[src/rtl/interval_timer_dr_pkg.sv]
// ============================================================================
// interval_timer_dr_pkg : state encodings and mode constants for the timer
// Revision: 1.0
// ============================================================================
`default_nettype none

package interval_timer_dr_pkg;

  typedef logic [1:0] state_t;

  localparam logic [1:0] ST_IDLE = 2'd0;
  localparam logic [1:0] ST_RUN  = 2'd1;
  localparam logic [1:0] ST_DONE = 2'd2;

  localparam logic MODE_ONE_SHOT = 1'b0;
  localparam logic MODE_PERIODIC = 1'b1;

endpackage

`default_nettype wire

[src/rtl/interval_timer_dr_if.sv]
// ============================================================================
// interval_timer_dr_if : event valid/ready handshake plus pending-event count
// Revision: 1.0
// ============================================================================
`default_nettype none

interface interval_timer_dr_if #(
  parameter int EVENT_CNT_WIDTH = 4
);
  import interval_timer_dr_pkg::*;

  logic                       valid;
  logic                       ready;
  logic [EVENT_CNT_WIDTH-1:0] count;

  modport master (output valid, output count, input ready);
  modport slave  (input valid, input count, output ready);

endinterface

`default_nettype wire

[src/rtl/interval_timer_dr_event_pending_counter.sv]
// ============================================================================
// event_pending_counter : saturating pending-event counter, sticky overrun
// Revision: 1.0
// ============================================================================
`default_nettype none

module event_pending_counter
  import interval_timer_dr_pkg::*;
#(
  parameter int CNT_WIDTH = 4
) (
  input  wire logic                 clk_i,
  input  wire logic                 a_rst_n_i,
  input  wire logic                 event_i,
  input  wire logic                 ready_i,
  input  wire logic                 clear_overrun_i,
  output logic                      valid_o,
  output logic [CNT_WIDTH-1:0]      count_o,
  output logic                      overrun_o
);

  localparam logic [CNT_WIDTH-1:0] C_MAX = {CNT_WIDTH{1'b1}};

  logic [CNT_WIDTH-1:0] count_q, count_d;
  logic                 overrun_q, overrun_d;
  logic                 w_hs;
  logic                 w_drop;

  assign w_hs = (count_q != '0) & ready_i;

  always_comb begin
    count_d = count_q;
    w_drop  = 1'b0;
    if (event_i && !w_hs) begin
      if (count_q == C_MAX) begin
        w_drop = 1'b1;
      end else begin
        count_d = count_q + 1'b1;
      end
    end else if (!event_i && w_hs) begin
      count_d = count_q - 1'b1;
    end
    // A dropped event in the same cycle as a clear must remain visible
    overrun_d = w_drop | (overrun_q & ~clear_overrun_i);
  end

  always_ff @(posedge clk_i or negedge a_rst_n_i) begin
    if (!a_rst_n_i) begin
      count_q   <= '0;
      overrun_q <= 1'b0;
    end else begin
      count_q   <= count_d;
      overrun_q <= overrun_d;
    end
  end

  assign valid_o   = (count_q != '0);
  assign count_o   = count_q;
  assign overrun_o = overrun_q;

endmodule

`default_nettype wire

[src/rtl/interval_timer_dr.sv]
// ============================================================================
// interval_timer_dr : loadable down-counting interval timer emitting events
// Revision: 1.0
// ============================================================================
`default_nettype none

module interval_timer_dr
  import interval_timer_dr_pkg::*;
#(
  parameter int COUNTER_WIDTH   = 16,
  parameter int EVENT_CNT_WIDTH = 4
) (
  input  wire logic                     clk_i,
  input  wire logic                     a_rst_n_i,
  input  wire logic                     enable_i,
  input  wire logic                     mode_i,
  input  wire logic                     load_enable_i,
  input  wire logic [COUNTER_WIDTH-1:0] load_data_i,
  input  wire logic [COUNTER_WIDTH-1:0] decrement_i,
  input  wire logic                     clear_overrun_i,
  output logic      [COUNTER_WIDTH-1:0] value_o,
  output logic                          busy_o,
  output logic                          overrun_o,
  interval_timer_dr_if.master           evt
);

  logic [1:0]               state_q, state_d;
  logic [COUNTER_WIDTH-1:0] value_q, value_d;
  logic [COUNTER_WIDTH-1:0] period_q, period_d;
  logic                     w_event;

  always_comb begin
    state_d  = state_q;
    value_d  = value_q;
    period_d = period_q;
    w_event  = 1'b0;
    if (load_enable_i) begin
      period_d = load_data_i;
      value_d  = load_data_i;
      state_d  = (load_data_i != '0) ? ST_RUN : ST_IDLE;
    end else if (state_q == ST_RUN && enable_i && decrement_i != '0) begin
      // Terminal on value <= step keeps the count from wrapping below zero
      if (value_q > decrement_i) begin
        value_d = value_q - decrement_i;
      end else begin
        w_event = 1'b1;
        if (mode_i == MODE_PERIODIC) begin
          value_d = period_q;
        end else begin
          value_d = '0;
          state_d = ST_DONE;
        end
      end
    end
  end

  always_ff @(posedge clk_i or negedge a_rst_n_i) begin
    if (!a_rst_n_i) begin
      state_q  <= ST_IDLE;
      value_q  <= '0;
      period_q <= '0;
    end else begin
      state_q  <= state_d;
      value_q  <= value_d;
      period_q <= period_d;
    end
  end

  assign value_o = value_q;
  assign busy_o  = (state_q == ST_RUN);

  event_pending_counter #(
    .CNT_WIDTH (EVENT_CNT_WIDTH)
  ) u_pending (
    .clk_i           (clk_i),
    .a_rst_n_i       (a_rst_n_i),
    .event_i         (w_event),
    .ready_i         (evt.ready),
    .clear_overrun_i (clear_overrun_i),
    .valid_o         (evt.valid),
    .count_o         (evt.count),
    .overrun_o       (overrun_o)
  );

endmodule

`default_nettype wire

[src/flat_wrapper.sv]
// flat-port wrapper written by rule: the top's interface ports become plain ports
module interval_timer_dr_flat import interval_timer_dr_pkg::*;
#(
  parameter int COUNTER_WIDTH   = 16,
  parameter int EVENT_CNT_WIDTH = 4
)
  (clk_i, a_rst_n_i, enable_i, mode_i, load_enable_i, load_data_i, decrement_i, clear_overrun_i, value_o, busy_o, overrun_o, evt_valid, evt_count, evt_ready);
  interval_timer_dr_if #(.EVENT_CNT_WIDTH(EVENT_CNT_WIDTH)) evt_i ();
  input  wire logic clk_i;
  input  wire logic a_rst_n_i;
  input  wire logic enable_i;
  input  wire logic mode_i;
  input  wire logic load_enable_i;
  input  wire logic [COUNTER_WIDTH-1:0] load_data_i;
  input  wire logic [COUNTER_WIDTH-1:0] decrement_i;
  input  wire logic clear_overrun_i;
  output logic      [COUNTER_WIDTH-1:0] value_o;
  output logic busy_o;
  output logic overrun_o;
  output wire logic [$bits(evt_i.valid)-1:0] evt_valid;
  output wire logic [$bits(evt_i.count)-1:0] evt_count;
  input wire logic [$bits(evt_i.ready)-1:0] evt_ready;
  assign evt_valid = evt_i.valid;
  assign evt_count = evt_i.count;
  assign evt_i.ready = evt_ready;
  interval_timer_dr #(.COUNTER_WIDTH(COUNTER_WIDTH), .EVENT_CNT_WIDTH(EVENT_CNT_WIDTH)) u_core (.clk_i(clk_i), .a_rst_n_i(a_rst_n_i), .enable_i(enable_i), .mode_i(mode_i), .load_enable_i(load_enable_i), .load_data_i(load_data_i), .decrement_i(decrement_i), .clear_overrun_i(clear_overrun_i), .value_o(value_o), .busy_o(busy_o), .overrun_o(overrun_o), .evt(evt_i));
endmodule
[config.mk]
export PLATFORM = ihp-sg13g2
export DESIGN_NAME = interval_timer_dr_flat
export DESIGN_NICKNAME = d
export VERILOG_FILES = /design/src/rtl/interval_timer_dr_pkg.sv /design/src/rtl/interval_timer_dr_if.sv /design/src/rtl/interval_timer_dr_event_pending_counter.sv /design/src/rtl/interval_timer_dr.sv /design/src/flat_wrapper.sv
export SDC_FILE = /design/constraint.sdc
export NUM_CORES = 1
export LEC_CHECK = 0
export BUFFER_PORTS_ARGS = -buffer_cell sg13g2_buf_2
export CORE_MARGIN = 20
export CORE_UTILIZATION = 57
export CTS_CLUSTER_DIAMETER = 80
export DETAILED_ROUTE_END_ITERATION = 6
export PLACE_DENSITY = 0.83
export SLEW_MARGIN = 30
export SYNTH_ARGS = -nofsm -noshare
export SYNTH_HDL_FRONTEND = slang
export SYNTH_SLANG_ARGS = --single-unit
[constraint.sdc]
create_clock -name clk_i -period 2.7 [get_ports clk_i]
set_input_delay 0.405 -clock clk_i [delete_from_list [all_inputs] [get_ports clk_i]]
set_output_delay 0.405 -clock clk_i [all_outputs]
set_load 0.03 [all_outputs]
==> results of run 1 <==
-- sequential cells by signal, indices dropped and copies added, names as in the netlist --
signal,count
u_core.u_pending.count_o,4
u_core.period_q,16
u_core.u_pending.overrun_o,1
u_core.value_o,16
u_core.state_q,2
-- power by group through the flow --
stage	sequential (mW)	combinational (mW)	clock (mW)
global route	0.917	0.616	0.273
detailed placement	0.918	0.561	0
global placement	0.914	0.550	0
CTS	0.910	0.565	0.254
floorplan	0.936	0.399	0
finish	0.909	0.568	0.251
-- logic make-up after synthesis --
group,count (synthesis)
AO/OA/AOI/OAI,93
multiplexers,31
XOR/XNOR,23
flip-flops,39
buffers and inverters,49
AND/OR/NAND/NOR,154
-- layout by cell type (no fill, tap or decap) --
cell / count
buf_2: 61
dfrbpq_1: 39
o21ai_1: 38
mux2_1: 30
nand2_1: 29
a21oi_1: 28
inv_1: 25
nor2_1: 24
nor2b_1: 22
buf_1: 22
xnor2_1: 17
nor3_1: 15
nand2b_1: 15
a21o_1: 11
nor4_1: 11
a221oi_1: 10
and2_1: 10
buf_4: 9
xor2_1: 6
nand3_1: 5
or2_1: 4
and3_1: 4
a22oi_1: 4
nand4_1: 4
or4_1: 4
a21oi_2: 2
nor2b_2: 1
nor3_2: 1
nand3b_1: 1
nand2_2: 1
mux2_2: 1
nor4_2: 1
or3_1: 1
and4_1: 1
buf_8: 1
-- how the worst max path moves through the flow --
stage                     cells past startpoint            endpoint            from  slack [ps]
after global placement                       12   u_core.value_o[3]  decrement_i[0]         380
after floorplan                              13  u_core.value_o[10]  decrement_i[1]         700
after detailed placement                     12   u_core.value_o[3]  decrement_i[0]         270
after CTS                                    12  u_core.value_o[14]  decrement_i[0]         510
final                                        12  u_core.value_o[14]  decrement_i[0]         470
after global routing                         12  u_core.value_o[14]  decrement_i[0]         320
-- critical path, stage by stage --
cell and delay [ps]:
buf_2 80, nor2b_2 170, a221oi_1 140, o21ai_1 290, a21o_1 190, a22oi_1 90, o21ai_1 200, a21oi_1 290
buf_1 160, and3_1 90, a221oi_1 130, and2_1 110
-- final cells by class --
class                           count  area, µm²
Inverter                           24        131
Clock inverter                      1       5.44
Clock buffer                        9        131
Fill cell                         478       3130
Timing Repair Buffer               84        737
Sequential cell                    39       1910
Multi-Input combinational cell    301       3260
-- cells in the mapped netlist (3+ instances only) --
cell type,number,area [µm²]
a21o_1,11,140
buf_4,7,102
or4_1,4,58.1
nand2_1,29,210
dfrbpq_1,39,1910
nand3_1,5,45.4
xnor2_1,17,247
and3_1,4,50.8
xor2_1,6,87.1
nor3_1,15,136
inv_1,24,131
nor2_1,24,174
buf_8,3,70.8
nand2b_1,15,136
o21ai_1,38,345
a22oi_1,4,43.4
and2_1,10,90.7
mux2_1,30,544
nor2b_1,22,200
nand4_1,4,43.5
buf_1,13,94.3
or2_1,4,36.3
nor4_1,11,120
a221oi_1,10,145
a21oi_1,28,254
-- metrics by stage --
step,setup WS [ps],power (mW),hold slack (ps),std cells
after CTS,510,1.73,295,458
after global routing,322,1.81,304,458
after detailed placement,270,1.48,282,448
after floorplan,700,1.34,268,389
after global placement,381,1.46,278,448
final,470,1.73,295,458
-- metal layers --
metal	track usage (%)	part of all wire, %	vias to the layer above
Metal5	0	0	-
Metal4	0.313	4.3	0
Metal3	13.7	46	98
Metal2	21.4	50	1321
Metal1	-	-	1526
==> flow_summary.ini, run 1 <==
[outcome]
status = complete, no violations

[synth]
synth_comb_area_leader = simple AND/OR/NAND/NOR gates
ys_types = 35
yosys.area_share.simple_pct = 25.1
synth-seq-cells = 39
synth_area_um2 = 5580
synth-compound-area-share_pct = 17.1
ys_seq_area_share_pct = 34.2
synthCells = 389
synth_mux_area_share_pct = 10.1
yosysWarnings = 1
synth_ff_type = dfrbpq_1
synthXorXnorAreaFrac_pct = 5.98
avgSynthCellArea_um2 = 14.4
syn_nets = 428

[floorplan]
coreArea_um2 = 9300
ioPinCount = 62
taps = 0
dieHeight_um = 139
fp-row-count = 25
die-area_um2 = 19300
initial_core_util_pct = 60.0
die_w_um = 139

[drt]
drtIter0Drc = 193
via_per_inst = 6.43
ant_nets = 0
route.metal4.wl_um = 522
vias = 2945
post-route-drc-count = 0
wl_per_cell_um = 26.3
drtPass1Iterations = 4
wl_metal2_mm = 6.01
dr_wl_metal3_mm = 5.53
drt_wl_total_mm = 12.1

[cts]
cts_root_buffer = buf_4
clkLatencyLatePin_ps = 230
cts_hold_buf = 0
cts_setup_buffers = 0
clockBufferDepth = 2
h-tree-depth = 3
cts_sinks = 39
cts.clk_slew.worst_paths_ps = 40
cts_resized = 0
cts_buffers = 9
cts_tree = done

[timing]
worst_slew_pin_slew_ps = 347
setup_viol = 0
post-route-period-util_pct = 82.6
slew_violations = 0
rsz0062_at_grt = no
tns_ps = 0
relSlewSlack_pct = 86.2
period_needed_ps = 2230
fmax_ghz = 0.448
hold_viol_final = 0
skew_ps = 7.75
drv_fanout = 0

[critical_path]
critPathKind = in -> reg
r2r_cells = 11
endpoint_kind = flip-flop
crit_path_start_kind = input pin
critPathArrivalTime_ps = 2340
cp_max_fo = 7
required_ps = 2810
r2r_slack_ps = 510
r2r-start = u_core.value_o[1]
r2r-end = u_core.value_o[3]

[power_and_ir_drop]
p_leak_nw = 231
powerDensity_nw_per_um2 = 280
p_seq_share_pct = 52.6
internal_power_mw = 1.23
power.share.switching_pct = 28.9
switchingPower_mw = 0.499
clockPowerShare_pct = 14.5
pwr-share-comb_pct = 32.9
irDropWorstVdd_v = 0.00281

[placed_design]
dpl.hpwl_mm = 9.99
dpl-instance-area_um2 = 6030
io_buffers = 61
globalplace.congestion = 0.495

[final_layout]
utilization_pct = 66.4
drive_gt1_share_pct = 17.0
antenna_cells = 0
nNetsFinal = 498
final_area_um2 = 6170
synthToLayoutAreaGrowth_pct = 10.5

[global_route]
grt_pass1_wl_mm = 19.0
grt_max_degree = 9
grtUsageTotal_pct = 8.61
antenna_found_initial = 0
grt_overflow = 0
grt_pass1_vias = 3018

[min_path]
hp-start = u_core.period_q[6]
hold_class = reg -> reg
whs_path_depth = 2
min_to = u_core.period_q[6]

[run]
maxCapViolCount = 0
(Power assumes the default switching activity.)
==> run 2, diff against run 1 <==
Clock period 2.7 ns to 2.2 ns, I/O delays scaled along.
==> run 2 against run 1 <==
Non-clock buffer count grew 6. Via count grew 4.0%. Sequential power grew 23%. Final cell count grew 1.3%. Critical endpoint is now u_core.value_o[10]. Largest cell class unchanged.
==> flow_summary.ini, run 2 (same netlist as run 1, synthesis figures left out) <==
[outcome]
status = complete, no violations

[global_route]
grt_max_degree = 9
antenna_found_initial = 0
grtUsageTotal_pct = 8.89
grt_pass1_vias = 3063
grt_overflow = 0
grt_pass1_wl_mm = 19.6

[final_layout]
synthToLayoutAreaGrowth_pct = 11.2
nNetsFinal = 504
final_cells = 464
drive_gt1_share_pct = 17.2
antenna_cells = 0
fillers = 465
final_cell_mix = buf_2 (63), dfrbpq_1 (39), o21ai_1 (38)
final_common_cell = buf_2

[timing]
slew_violations = 0
relSlewSlack_pct = 90.1
skew_ps = 4.00
drv_fanout = 0
period_needed_ps = 2000
worst_slew_pin_slew_ps = 247
setup_viol = 0
hold_ws_ps = 244
rsz0062_at_grt = no
fmax_ghz = 0.499
hold_viol_final = 0
tns_ps = 0
post-route-period-util_pct = 91.1

[placed_design]
placed_cells = 454
dpl.hpwl_mm = 10.3
globalplace.congestion = 0.493
io_buffers = 61

[drt]
ant_nets = 0
wl_per_cell_um = 27.5
post-route-drc-count = 0
vias = 3062
drt_wl_total_mm = 12.8
drtIter0Drc = 312
drtPass1Iterations = 4
via_per_inst = 6.60

[critical_path]
cp_max_fo = 8
max_stage_delay_ps = 260
crit_path_start_kind = flip-flop
critPathKind = reg -> reg
crit_top_cell = mux2_1
crit_path_cell_trace = xnor2_1 -> and3_1 -> nand2_1 -> a21o_1 -> a22oi_1 -> o21ai_1 -> a21oi_1 -> buf_2 -> mux2_1 -> mux2_1 -> mux2_1
critPathArrivalTime_ps = 2110
r2r-start = u_core.value_o[5]
endpoint_kind = flip-flop
r2r_cells = 11
r2r-end = u_core.value_o[10]
r2r_slack_ps = 200
crit_slowest_cell = dfrbpq_1
required_ps = 2310

[cts]
clockBufferDepth = 2
cts_sinks = 39
cts_hold_buf = 0
clkLatencyLatePin_ps = 220
cts_root_buffer = buf_4
cts.clk_slew.worst_paths_ps = 40
cts_resized = 0
cts_tree = done
cts_setup_buffers = 0
cts_buffers = 9
h-tree-depth = 3

[power_and_ir_drop]
power.total_mw = 2.14
irDropWorstVdd_v = 0.00307
powerDensity_nw_per_um2 = 345
p_leak_nw = 230

[floorplan]
coreArea_um2 = 9300
dieHeight_um = 139
initial_core_util_pct = 60.0
taps = 0
fp-row-count = 25
die-area_um2 = 19300
ioPinCount = 62
die_w_um = 139

[run]
maxCapViolCount = 0

[min_path]
whs_path_depth = 2
hold_class = in -> reg
min_to = u_core.u_pending.overrun_o
hp-start = clear_overrun_i
run 2: cell types whose count changed in the layout (fill, tap and decap cells not counted), sizes merged:
cell  change
buf       +6
run 2: metrics by stage:
stage               utilization, %  area (µm²)  setup slack (ps)
floorplan                        -        5580               275
global placement              65.3        6070               122
detailed placement            65.3        6070              40.9
CTS                           66.8        6210               203
global route                  66.8        6210              44.6
finish                        66.8        6210               197
run 2: layout make-up:
| type | instances | area [µm²] | area share, % |
|---|---|---|---|
| repair buffers | 90 | 775 | 12.5 |
| flip-flops and latches | 39 | 1910 | 30.8 |
| clock buffers | 9 | 131 | 2.10 |
| multi-input cells | 301 | 3260 | 52.5 |
| clock inverters | 1 | 5.44 | 0.0877 |
| inverters | 24 | 131 | 2.10 |
run 2: how the worst max path moves through the flow:
stage / from / endpoint / slack [ps] / depth (start not counted)
finish: u_core.value_o[5] / u_core.value_o[10] / 200 / 11
global route: u_core.value_o[6] / u_core.u_pending.count_o[1] / 40 / 11
CTS: u_core.value_o[6] / u_core.value_o[10] / 200 / 11
detailed placement: decrement_i[0] / u_core.u_pending.count_o[2] / 40 / 12
global placement: decrement_i[0] / u_core.u_pending.count_o[2] / 120 / 12
floorplan: decrement_i[1] / u_core.value_o[10] / 270 / 13
run 2: critical path: cells and delay by family, from the launching register on:
family / cells / cell delay [ps]
AO/OA/AOI/OAI: 4 / 530
XOR/XNOR: 1 / 170
buffers and inverters: 1 / 170
flip-flops: 1 / 260
multiplexers: 3 / 420
AND/OR/NAND/NOR: 2 / 340
run 2: routing by layer:
layer	share of wire, %	vias to the layer above	wire length (µm)	track usage [%]
Metal1	-	1535	-	-
Metal2	50	1391	6400	22.8
Metal3	45	134	5690	13.8
Metal4	5.1	2	657	0.0481
Metal5	0.078	-	10	0
run 2: report_power, final:
group | switching [mW] | total [mW] | internal (mW)
Combinational | 0.395 | 0.706 | 0.311
Sequential | 0.0686 | 1.12 | 1.05
Clock | 0.164 | 0.316 | 0.151
Total | 0.628 | 2.14 | 1.51
==> run 3, diff against run 2 <==
Settings changed: ABC_AREA set to 1, CORE_UTILIZATION 57 to 56, TNS_END_PERCENT set to 50.
==> run 3 against run 2 <==
Non-clock buffer count down 11. Wire length down 16%. Critical path type unchanged. Clock-buffer cell count unchanged. Critical endpoint is now u_core.value_o[1]. Clock power down 4%. Sequential power about the same. Via count down 12%. Area after synthesis down 12%. Worst setup slack better by 140 ps. Final cell count down 1.3%. Utilization down 0.15 points. Power down 2.2%.
==> flow_summary.ini, run 3 <==
[timing]
post-route-period-util_pct = 84.6
period_needed_ps = 1860
slew_violations = 0
drv_fanout = 0
tns_ps = 0
hold_viol_final = 0
setup_viol = 0
fmax_ghz = 0.537
rsz0062_at_grt = no
relSlewSlack_pct = 89.9
worst_slew_pin_slew_ps = 254
skew_ps = 2.67
worst_slack_ps = 338

[cts]
cts_tree = done
cts_root_buffer = buf_4
cts_setup_buffers = 0
clkLatencyLatePin_ps = 220
cts.clk_slew.worst_paths_ps = 40
cts_sinks = 39
cts_hold_buf = 0
clockBufferDepth = 2
cts_buffers = 9
cts_resized = 0
h-tree-depth = 3

[outcome]
status = complete, no violations

[floorplan]
initial_core_util_pct = 57.9
die-area_um2 = 17800
coreArea_um2 = 8450
taps = 0
fp-row-count = 24
die_w_um = 133
ioPinCount = 62
dieHeight_um = 133

[drt]
wl_per_cell_um = 23.3
drt_wl_total_mm = 10.7
dr_wl_metal3_mm = 4.86
drtPass1Iterations = 4
wl_metal2_mm = 5.50
via_per_inst = 5.90
route.top_layer_used = Metal4
ant_nets = 0
route.metal4.wl_um = 332
drtIter0Drc = 174
post-route-drc-count = 0
vias = 2700

[global_route]
antenna_found_initial = 0
grtUsageTotal_pct = 8.41
grt_overflow = 0
grt_max_degree = 9
grt_pass1_wl_mm = 16.9
grt_pass1_vias = 2787

[final_layout]
final_area_um2 = 5630
final_common_cell = nand2_1
synthToLayoutAreaGrowth_pct = 15.1
final_cell_mix = nand2_1 (66), buf_2 (61), inv_1 (52)
antenna_cells = 0
nNetsFinal = 498
drive_gt1_share_pct = 21.2

[synth]
avgSynthCellArea_um2 = 12.9
yosys.area.top_type = dfrbpq_1
synth_comb_area_leader = simple AND/OR/NAND/NOR gates
ys_types = 28
synth-seq-cells = 39
syn_nets = 419
synthCells = 380
synth_ff_type = dfrbpq_1
synthXorXnorAreaFrac_pct = 4.16
ys_seq_area_share_pct = 39.1
yosys.area_share.simple_pct = 32.3
synthTopCellsByArea = dfrbpq_1 (39%), nand2_1 (9.8%), o21ai_1 (6.9%)
synthMostInstantiatedCell = nand2_1
synth_area_um2 = 4890
synth-compound-area-share_pct = 13.5
synth_common_cells = nand2_1 (66), inv_1 (51), dfrbpq_1 (39)
yosysWarnings = 1
synth_top_area_share_pct = 39.1
synth_mux_area_share_pct = 2.97

[critical_path]
critPathTopFamily = simple AND/OR/NAND/NOR gates
required_ps = 2290
crit_slowest_cell = dfrbpq_1
crit_path_start_kind = flip-flop
cp_max_fo = 8
critPathArrivalTime_ps = 1950
endpoint_kind = flip-flop
critPathKind = reg -> reg
critical_path_buf_inv_count = 3
crit_path_cell_trace = inv_2 -> nand2_1 -> a21oi_2 -> nor2b_1 -> nor2b_2 -> nand2_1 -> nand3_1 -> nand2_2 -> nand2_1 -> nand2_2 -> nand2_1 -> nand2_1 -> nand2_2 -> buf_1 -> buf_1 -> nand3_1 -> a21o_1 -> o21ai_1
crit_top_cell = nand2_1
max_stage_delay_ps = 220

[power_and_ir_drop]
p_seq_share_pct = 54.7
pwr-share-comb_pct = 30.7
clockPowerShare_pct = 14.6
switchingPower_mw = 0.615
power.share.switching_pct = 29.4
p_leak_nw = 204
internal_power_mw = 1.48
irDropWorstVdd_v = 0.00748
powerDensity_nw_per_um2 = 372

[placed_design]
dpl-instance-area_um2 = 5490
io_buffers = 61
dpl.hpwl_mm = 8.87
place_ws_ps = 219
globalplace.congestion = 0.526

[min_path]
hold_class = in -> reg

[run]
maxCapViolCount = 0
-- run 3: metal layers --
metal | up-vias | track usage [%]
Metal2 | 1218 | 21.0
Metal4 | 0 | 0
Metal3 | 59 | 13.6
Metal1 | 1423 | -
Metal5 | - | 0
-- run 3: metrics by stage --
stage	hold WS (ps)	util (%)	cells	power, mW
after floorplan	270	-	380	1.58
after global placement	279	65.0	448	1.76
after detailed placement	288	65.0	448	1.79
after CTS	239	66.6	458	2.10
after global routing	238	66.6	458	2.19
final	252	66.6	458	2.09
-- run 3: final cells by class --
| class | instances | area, µm² |
|---|---|---|
| clock inverter | 1 | 5.44 |
| fill | 459 | 2820 |
| sequential | 39 | 1910 |
| timing repair buffer | 79 | 684 |
| multi-input combinational | 274 | 2580 |
| clock buffer | 9 | 131 |
| inverter | 56 | 314 |
-- run 3: worst paths after layout --
path | from | to | slack [ps] | cells after the start
max | u_core.value_o[1] | u_core.value_o[1] | 340 | 18
min in group asynchronous | a_rst_n_i | u_core.u_pending.count_o[1] | 330 | 1
max reg2reg | u_core.value_o[1] | u_core.value_o[1] | 340 | 18
min | clear_overrun_i | u_core.u_pending.overrun_o | 250 | 2
max in group asynchronous | a_rst_n_i | u_core.value_o[15] | 1400 | 3
min reg2reg | u_core.state_q[1] | u_core.state_q[1] | 300 | 2
-- run 3: logic make-up after synthesis --
family	count (synthesis)
mux	8
simple gates	184
compound gates	68
buf+inv	67
xor+xnor	14
flops	39
-- run 3: worst reg2reg max path: stages, from the launching register on --
cell and delay, ps:
dfrbpq_1 220, inv_2 40, nand2_1 70, a21oi_2 100, nor2b_1 60, nor2b_2 90
nand2_1 70, nand3_1 50, nand2_2 60, nand2_1 50, nand2_2 70, nand2_1 50
nand2_1 60, nand2_2 80, buf_1 160, buf_1 180, nand3_1 100, a21o_1 140
o21ai_1 80
-- run 3: power by group through the flow --
| stage | clock [mW] | combinational [mW] | sequential [mW] |
|---|---|---|---|
| finish | 0.304 | 0.642 | 1.14 |
| global route | 0.334 | 0.703 | 1.16 |
| CTS | 0.311 | 0.641 | 1.15 |
| detailed placement | 0 | 0.634 | 1.16 |
| global placement | 0 | 0.613 | 1.15 |
| floorplan | 0 | 0.374 | 1.20 |
